File: config.mk
export PLATFORM = ihp-sg13g2
export DESIGN_NAME = fetch_stage
export DESIGN_NICKNAME = d
export VERILOG_FILES = /design/src/rtl/fetch_pkg.sv /design/src/rtl/fetch_stage_if_id_buffer.sv /design/src/rtl/fetch_stage.sv
export SDC_FILE = /design/constraint.sdc
export NUM_CORES = 1
export LEC_CHECK = 0
export ABC_AREA = 1
export BUFFER_PORTS_ARGS = -buffer_cell sg13g2_buf_4
export CAP_MARGIN = 20
export CORE_ASPECT_RATIO = 0.8
export CORE_UTILIZATION = 30
export DETAILED_ROUTE_END_ITERATION = 16
export PLACE_DENSITY_LB_ADDON = 0.3
export RECOVER_POWER = 25
export SYNTH_ARGS = -nofsm -noshare
export SYNTH_HDL_FRONTEND = slang
export SYNTH_SLANG_ARGS = --single-unit
File: constraint.sdc
create_clock -name clk -period 2 [get_ports clk]
set_input_delay 0.5 -clock clk [delete_from_list [all_inputs] [get_ports clk]]
set_output_delay 0.5 -clock clk [all_outputs]
set_load 0.005 [all_outputs]
File: src/rtl/fetch_pkg.sv
// Shared definitions for the fetch stage: two-word opcodes, NOP encoding and FSM state type.
// The control unit imports the same opcode constants so both stages agree on instruction length.
package fetch_pkg;

    localparam logic [4:0]  OPC_LDM   = 5'b10100;
    localparam logic [4:0]  OPC_LDD   = 5'b10101;
    localparam logic [4:0]  OPC_STD   = 5'b10110;
    localparam logic [15:0] NOP_INSTR = 16'h0000;

    typedef enum logic [0:0] {
        FETCH = 1'b0,
        IMM   = 1'b1
    } fetch_state_e;

    function automatic logic is_two_word(input logic [4:0] opcode);
        return (opcode == OPC_LDM) || (opcode == OPC_LDD) || (opcode == OPC_STD);
    endfunction

endpackage

File: src/rtl/fetch_stage_if_id_buffer.sv
// IF/ID pipeline register. Flush wins over hold so a redirect always clears the entry;
// pc_buf is left untouched by a flush because a bubble carries no return address.
module if_id_buffer
    import fetch_pkg::*;
#(
    parameter int unsigned ADDR_W = 16
) (
    input  logic              clk,
    input  logic              reset,
    input  logic              hold,
    input  logic              flush,
    input  logic [15:0]       in_instr,
    input  logic [15:0]       in_imm,
    input  logic [ADDR_W-1:0] in_pc,
    output logic [15:0]       instruction,
    output logic [15:0]       imm,
    output logic [ADDR_W-1:0] pc_buf,
    output logic              valid_buf
);

    logic [15:0]       instr_q,  instr_d;
    logic [15:0]       imm_q,    imm_d;
    logic [ADDR_W-1:0] pc_buf_q, pc_buf_d;
    logic              valid_q,  valid_d;

    always_comb begin
        instr_d  = instr_q;
        imm_d    = imm_q;
        pc_buf_d = pc_buf_q;
        valid_d  = valid_q;
        if (flush) begin
            instr_d = NOP_INSTR;
            imm_d   = 16'h0000;
            valid_d = 1'b0;
        end else if (!hold) begin
            instr_d  = in_instr;
            imm_d    = in_imm;
            pc_buf_d = in_pc;
            valid_d  = 1'b1;
        end
    end

    always_ff @(posedge clk) begin
        if (reset) begin
            instr_q  <= NOP_INSTR;
            imm_q    <= 16'h0000;
            pc_buf_q <= '0;
            valid_q  <= 1'b0;
        end else begin
            instr_q  <= instr_d;
            imm_q    <= imm_d;
            pc_buf_q <= pc_buf_d;
            valid_q  <= valid_d;
        end
    end

    assign instruction = instr_q;
    assign imm         = imm_q;
    assign pc_buf      = pc_buf_q;
    assign valid_buf   = valid_q;

endmodule

File: src/rtl/fetch_stage.sv
// Instruction fetch: owns the PC, assembles two-word instructions in a FETCH/IMM FSM
// and feeds the IF/ID buffer. Priority per edge: reset > jump > stall > normal.
module fetch_stage
    import fetch_pkg::*;
#(
    parameter int unsigned       ADDR_W   = 16,
    parameter logic [ADDR_W-1:0] RESET_PC = '0
) (
    input  logic              clk,
    input  logic              reset,
    input  logic              stall,
    input  logic              jump_occured,
    input  logic [ADDR_W-1:0] jump_target,
    output logic [ADDR_W-1:0] imem_addr,
    input  logic [15:0]       imem_data,
    output logic [15:0]       instruction,
    output logic [15:0]       imm,
    output logic [ADDR_W-1:0] pc_buf,
    output logic              valid_buf
);

    localparam logic [ADDR_W-1:0] PC_ONE = {{(ADDR_W-1){1'b0}}, 1'b1};

    logic [ADDR_W-1:0] pc_q, pc_d;
    fetch_state_e      state_q, state_d;
    logic [15:0]       hold_word_q, hold_word_d;

    logic [ADDR_W-1:0] pc_inc;
    logic              two_word;
    logic              bubble;
    logic              buf_flush;
    logic [15:0]       buf_instr;
    logic [15:0]       buf_imm;

    assign pc_inc   = pc_q + PC_ONE;
    assign two_word = is_two_word(imem_data[15:11]);

    // First word of a two-word instruction sends a bubble downstream while the immediate is fetched.
    assign bubble    = !jump_occured && !stall && (state_q == FETCH) && two_word;
    assign buf_flush = jump_occured || bubble;
    assign buf_instr = (state_q == IMM) ? hold_word_q : imem_data;
    assign buf_imm   = (state_q == IMM) ? imem_data   : 16'h0000;

    always_comb begin
        pc_d        = pc_q;
        state_d     = state_q;
        hold_word_d = hold_word_q;
        if (jump_occured) begin
            pc_d    = jump_target;
            state_d = FETCH;
        end else if (!stall) begin
            pc_d = pc_inc;
            case (state_q)
                FETCH: begin
                    if (two_word) begin
                        hold_word_d = imem_data;
                        state_d     = IMM;
                    end
                end
                IMM:     state_d = FETCH;
                default: state_d = FETCH;
            endcase
        end
    end

    always_ff @(posedge clk) begin
        if (reset) begin
            pc_q        <= RESET_PC;
            state_q     <= FETCH;
            hold_word_q <= 16'h0000;
        end else begin
            pc_q        <= pc_d;
            state_q     <= state_d;
            hold_word_q <= hold_word_d;
        end
    end

    assign imem_addr = pc_q;

    if_id_buffer #(
        .ADDR_W (ADDR_W)
    ) u_if_id (
        .clk         (clk),
        .reset       (reset),
        .hold        (stall),
        .flush       (buf_flush),
        .in_instr    (buf_instr),
        .in_imm      (buf_imm),
        .in_pc       (pc_inc),
        .instruction (instruction),
        .imm         (imm),
        .pc_buf      (pc_buf),
        .valid_buf   (valid_buf)
    );

endmodule

==> flow_metrics.py, run 1 <==
metrics = {
    "yosys": {
        "ys_seq_area_share_pct": 58.3,
        "syn_inst": 422,
        "yosysWarnings": 1,
        "synth.cell_area_um2": 6890,
        "synth_area_leaders": "dfrbpq_1 (58%), a21oi_1 (8.3%), nand2_1 (6.5%)",
        "netlist.area_leader.share_pct": 58.3,
        "ys_ff_latch": 82,
        "yosysTopAreaCell": "dfrbpq_1",
        "ys_types": 23,
        "synth_area_per_cell_um2": 16.3,
    },
    "cts": {
        "cts_buffer_depth": 2,
        "cts_buffers": 17,
        "clk_pin_slew_ns": 0.03,
        "cts_hold_buffers": 0,
        "clock_latency_ns": 0.30,
        "ctsRootBufferMaster": "buf_8",
        "post-cts-setup-buffers": 0,
        "post_cts_resized": 0,
        "cts_tree": "done",
        "cts_sinks": 82,
        "cts_max_level": 4,
    },
    "cells_and_area": {
        "final_cell_mix": "dfrbpq_1 (82), tiehi (82), buf_4 (65)",
        "final_area_um2": 9850,
        "fin_nets": 672,
        "instances_no_fill": 648,
        "diodes": 0,
        "nFillCells": 1409,
        "syn_to_final_growth_pct": 42.9,
        "drive_gt1_share_pct": 14.4,
    },
    "timing": {
        "setup_viol": 0,
        "finalCriticalPeriod_ns": 1.79,
        "final_hold_viol_count": 0,
        "tightest_slew_ns": 0.382,
        "drv_fanout": 1,
        "drv_slew": 0,
        "fin_skew_ns": 0.0124,
        "post-route-period-util_pct": 89.4,
        "rsz0062_at_grt": "false",
        "slew_headroom_pct": 84.8,
        "tns_ns": 0,
        "fmax_ghz": 0.559,
    },
    "critical_path": {
        "cp_slowest_cell": "nand4_1",
        "path_buf_inv": 0,
        "crit_required_ns": 2.16,
        "criticalPathCategory": "flip-flop to flip-flop",
        "critPathLaunchType": "flip-flop",
        "crit_top_cell": "nor3_2",
        "cp_top_family": "simple AND/OR/NAND/NOR gates",
        "cp-end-kind": "flip-flop",
        "slowest_delay_ns": 0.25,
        "crit_chain": "nand2_2, nor3_2, nand4_1, nor3_2, nand4_1, nor3_2, xor2_1, nand2_2, a21oi_2",
        "cp_data_arrival_time_ns": 1.95,
        "critPathMaxFanout": 5,
    },
    "detailed_routing": {
        "wl_metal3_um": 7210,
        "wl_per_cell_um": 23.3,
        "postRouteWirelength_um": 15100,
        "avgViaCountPerCell": 5.15,
        "metal2Wirelength_um": 7810,
        "drtIter0Drc": 152,
        "drcViolationCount": 0,
        "drtAntennaViolNets": 0,
        "first_pass_iters": 4,
        "num_vias": 3337,
        "metal4_length_um": 99,
    },
    "outcome": {
        "status": "finished, violations left",
        "failed_checks": "fanout limit",
    },
    "floorplan": {
        "start_util_pct": 30.8,
        "core_um2": 22400,
        "io_pins": 101,
        "rows": 35,
        "die_x_um": 204,
        "nWellTaps": 0,
        "die_y_um": 171,
        "die_area_um2": 34900,
    },
    "hold_path": {
        "hold_class": "flip-flop to flip-flop",
    },
    "power_and_ir_drop": {
        "max-vdd-ir-drop_v": 0.0138,
        "p_leak_nw": 827,
        "p_per_area_nw_per_um2": 440,
    },
    "grt": {
        "grt_pass1_wl_um": 23700,
        "grt_pass1_vias": 3587,
        "grt_max_degree": 17,
        "grt_overflow": 0,
        "antenna_found_initial": 0,
        "grt_usage_pct": 6.01,
    },
    "job": {
        "maxCapViolCount": 0,
    },
    "placement": {
        "port-buffer-count": 100,
        "place_inst": 617,
        "gp_congestion": 0.529,
        "placed_area_um2": 9030,
        "hpwlAfterDp_um": 12200,
    },
}
-- report_power, final --
part           internal [mW]  total [mW]  switching [mW]
clock network           1.22        1.77           0.554
registers               2.29        2.31          0.0280
logic                  0.117       0.250           0.133
total                   3.62        4.34           0.715
-- worst paths after layout --
path / slack, ns / startpoint / cells after the start / endpoint
min: 0.28 / hold_word_q[14] / 1 / hold_word_q[14]
max reg2reg: 0.21 / imem_addr[0] / 9 / imem_addr[14]
max: 0.21 / imem_addr[0] / 9 / imem_addr[14]
min reg2reg: 0.28 / hold_word_q[14] / 1 / hold_word_q[14]
-- metal layers --
metal | part of all wire, % | vias up | track usage, %
Metal3 | 48 | 27 | 10.2
Metal4 | 0.65 | 0 | 0
Metal5 | 0 | - | 0
Metal2 | 52 | 1478 | 14.2
Metal1 | - | 1832 | -
-- metrics by stage --
step | utilization, % | hold slack (ns) | worst slack (ns) | total power [mW]
after CTS | 44.1 | 0.286 | 0.204 | 4.38
after global placement | 40.4 | 0.278 | 0.285 | 2.59
after floorplan | - | 0.264 | 0.450 | 2.44
final | 44.1 | 0.284 | 0.213 | 4.34
after global routing | 44.1 | 0.301 | 0.00341 | 4.48
after detailed placement | 40.4 | 0.278 | 0.226 | 2.59
-- worst reg2reg max path, stage by stage, from the launching register on --
cell and delay [ns]:
dfrbpq_1 0.24, nand2_2 0.10, nor3_2 0.14, nand4_1 0.24, nor3_2 0.21, nand4_1 0.25
nor3_2 0.16, xor2_1 0.17, nand2_2 0.07, a21oi_2 0.06
-- cell type report --
cell class / count / area, um2 / area share (%)
repair buffers: 141 / 1740 / 17.7
tie cells: 82 / 595 / 6.04
inverters: 46 / 252 / 2.56
flip-flops and latches: 82 / 4020 / 40.8
multi-input cells: 266 / 2420 / 24.5
clock inverters: 14 / 76.2 / 0.773
clock buffers: 17 / 749 / 7.61
-- cells in the mapped netlist, drive strengths merged --
cell type and n:
a21oi 65, nor2 30, nand2b 2, xnor2 7
nor3 3, nand2 66, nand4 3, a221oi 1
a22oi 32, tiehi 1, and2 2, nor2b 2
dfrbpq 82, and3 1, nand3 4, xor2 4
buf 27, o21ai 44, inv 46
-- sequential cells by signal, summed over array words and instances, names as in the netlist --
name	flops
u_if_id.pc_buf	16
u_if_id.instruction	16
u_if_id.valid_buf	1
imem_addr	16
u_if_id.imm	16
hold_word_q	16
state_q	1
-- cell families after synthesis --
group           after synthesis  synth area share, %
buf+inv                      73                 6.53
compound gates              142                 19.8
flops                        82                 58.3
other cells                   1                0.105
simple gates                113                 13.0
xor+xnor                     11                 2.32
No activity file was read; power rests on OpenSTA's default activity.
==> run 2, diff against run 1 <==
--- a/config.mk
+++ b/config.mk
@@ -10,8 +10,9 @@
 export CAP_MARGIN = 20
 export CORE_ASPECT_RATIO = 0.8
 export CORE_UTILIZATION = 30
+export CTS_BUF_LIST = sg13g2_buf_4 sg13g2_buf_8
 export DETAILED_ROUTE_END_ITERATION = 16
-export PLACE_DENSITY_LB_ADDON = 0.3
+export PLACE_DENSITY = 0.59
 export RECOVER_POWER = 25
 export SYNTH_ARGS = -nofsm -noshare
 export SYNTH_HDL_FRONTEND = slang
==> run 2 against run 1 <==
Compared with the run above:
- the flow still finishes with violations (fanout limit)
- clock power fell by 38%
- first-iteration DRC count fell by 17%
- design area fell by 3.3%
- utilization fell by 1.4 points
- hold slack improved by 0.0038 ns
- global-route usage rose by 0.21 points
- register-to-register slack improved by 0.04 ns
- count of clock-buffer cells in the layout did not move
- setup slack improved by 0.037 ns
- critical endpoint unchanged
- largest cell class unchanged
==> flow_metrics.py, run 2 (synthesis results as in run 1) <==
metrics = {
    "timing": {
        "slew_headroom_pct": 85.0,
        "rsz0062_at_grt": "false",
        "setup_ws_ns": 0.250,
        "fin_skew_ns": 0.00341,
        "tightest_slew_ns": 0.376,
        "setup_viol": 0,
        "final_hold_viol_count": 0,
        "post-route-period-util_pct": 87.5,
        "fmax_ghz": 0.571,
        "finalCriticalPeriod_ns": 1.75,
        "tns_ns": 0,
        "drv_fanout": 1,
        "drv_slew": 0,
    },
    "detailed_routing": {
        "drtAntennaViolNets": 0,
        "wl_per_cell_um": 23.6,
        "drcViolationCount": 0,
        "postRouteWirelength_um": 15300,
        "first_pass_iters": 4,
        "num_vias": 3358,
        "avgViaCountPerCell": 5.18,
        "drtIter0Drc": 126,
    },
    "floorplan": {
        "die_y_um": 171,
        "rows": 35,
        "die_area_um2": 34900,
        "start_util_pct": 30.8,
        "io_pins": 101,
        "die_x_um": 204,
        "core_um2": 22400,
        "nWellTaps": 0,
    },
    "power_and_ir_drop": {
        "max-vdd-ir-drop_v": 0.00861,
        "pwr-share-seq_pct": 63.2,
        "power_switching_mw": 0.615,
        "p_per_area_nw_per_um2": 384,
        "power_frac_clock_pct": 29.9,
        "switching_share_pct": 16.8,
        "total_power_mw": 3.66,
        "combPwrFrac_pct": 6.9,
        "p_leak_nw": 847,
        "p_int_mw": 3.04,
    },
    "critical_path": {
        "critPathLaunchType": "flip-flop",
        "criticalPathCategory": "flip-flop to flip-flop",
        "crit_required_ns": 2.10,
        "cp-end-kind": "flip-flop",
        "critPathMaxFanout": 5,
        "cp_data_arrival_time_ns": 1.85,
    },
    "cts": {
        "cts_buffer_depth": 2,
        "post_cts_resized": 0,
        "cts_max_level": 4,
        "cts_hold_buffers": 0,
        "cts_tree": "done",
        "ctsRootBufferMaster": "buf_8",
        "post-cts-setup-buffers": 0,
        "cts_sinks": 82,
        "clk_pin_slew_ns": 0.03,
        "cts_buffers": 17,
        "clock_latency_ns": 0.23,
    },
    "cells_and_area": {
        "syn_to_final_growth_pct": 38.3,
        "instances_no_fill": 648,
        "nFillCells": 1378,
        "ff_latch_area_um2": 4020,
        "drive_gt1_share_pct": 14.7,
        "final_cell_mix": "dfrbpq_1 (82), tiehi (82), buf_4 (64)",
        "diodes": 0,
        "fin_nets": 672,
        "multi_input_area_um2": 2420,
    },
    "grt": {
        "grt_pass1_vias": 3666,
        "grt_pass1_wl_um": 24500,
        "grt_max_degree": 17,
        "grt_usage_pct": 6.22,
        "grt_overflow": 0,
        "antenna_found_initial": 0,
    },
    "placement": {
        "port-buffer-count": 100,
        "place_inst": 617,
        "gp_congestion": 0.550,
        "hpwlAfterDp_um": 12300,
        "dpl_worst_slack_ns": 0.250,
    },
    "outcome": {
        "status": "finished, violations left",
        "failed_checks": "fanout limit",
    },
    "job": {
        "maxCapViolCount": 0,
    },
    "hold_path": {
        "hold_class": "flip-flop to flip-flop",
    },
}
## run 2: worst max-delay path, cell delays in order (launching register included)
cell      delay, ns
dfrbpq_1       0.24
nand2_2        0.10
nor3_2         0.15
nand4_1        0.23
nor3_2         0.21
nand4_1        0.25
nor3_2         0.15
xor2_1         0.17
nand2_2        0.07
a21oi_2        0.06
## run 2: path summary, 6_finish.rpt
| path | start | endpoint | slack [ns] | depth (start not counted) |
|---|---|---|---|---|
| max | imem_addr[0] | imem_addr[14] | 0.25 | 9 |
| min | u_if_id.pc_buf[2] | u_if_id.pc_buf[2] | 0.29 | 2 |
| max reg2reg | imem_addr[0] | imem_addr[14] | 0.25 | 9 |
| min reg2reg | u_if_id.pc_buf[2] | u_if_id.pc_buf[2] | 0.29 | 2 |
## run 2: per-stage QoR
stage / instance area [um2] / utilization, % / hold slack [ns]
global route: 9530 / 42.6 / 0.310
CTS: 9530 / 42.6 / 0.297
detailed placement: 9050 / 40.5 / 0.284
global placement: 9050 / 40.5 / 0.284
finish: 9530 / 42.6 / 0.287
floorplan: 7480 / - / 0.264
## run 2: layout make-up
cell class	instances	area share (%)
clock inverters	14	0.800
repair buffers	141	18.6
clock buffers	17	4.21
inverters	46	2.65
flip-flops and latches	82	42.1
tie cells	82	6.24
multi-input cells	266	25.4
## run 2: power by group through the flow
| stage | Clock (mW) | Combinational, mW | Sequential [mW] |
|---|---|---|---|
| after floorplan | 0 | 0.113 | 2.33 |
| after global placement | 0 | 0.252 | 2.34 |
| after detailed placement | 0 | 0.255 | 2.34 |
| after CTS | 1.13 | 0.256 | 2.32 |
| after global routing | 1.21 | 0.283 | 2.32 |
| final | 1.09 | 0.251 | 2.31 |
## run 2: layer usage
layer   GRT usage (%)  vias up  routed length, um
Metal1              -     1836                  -
Metal2           14.9     1493               8020
Metal3           10.4       29               7090
Metal4         0.0652        0                187
Metal5              0        -                  0
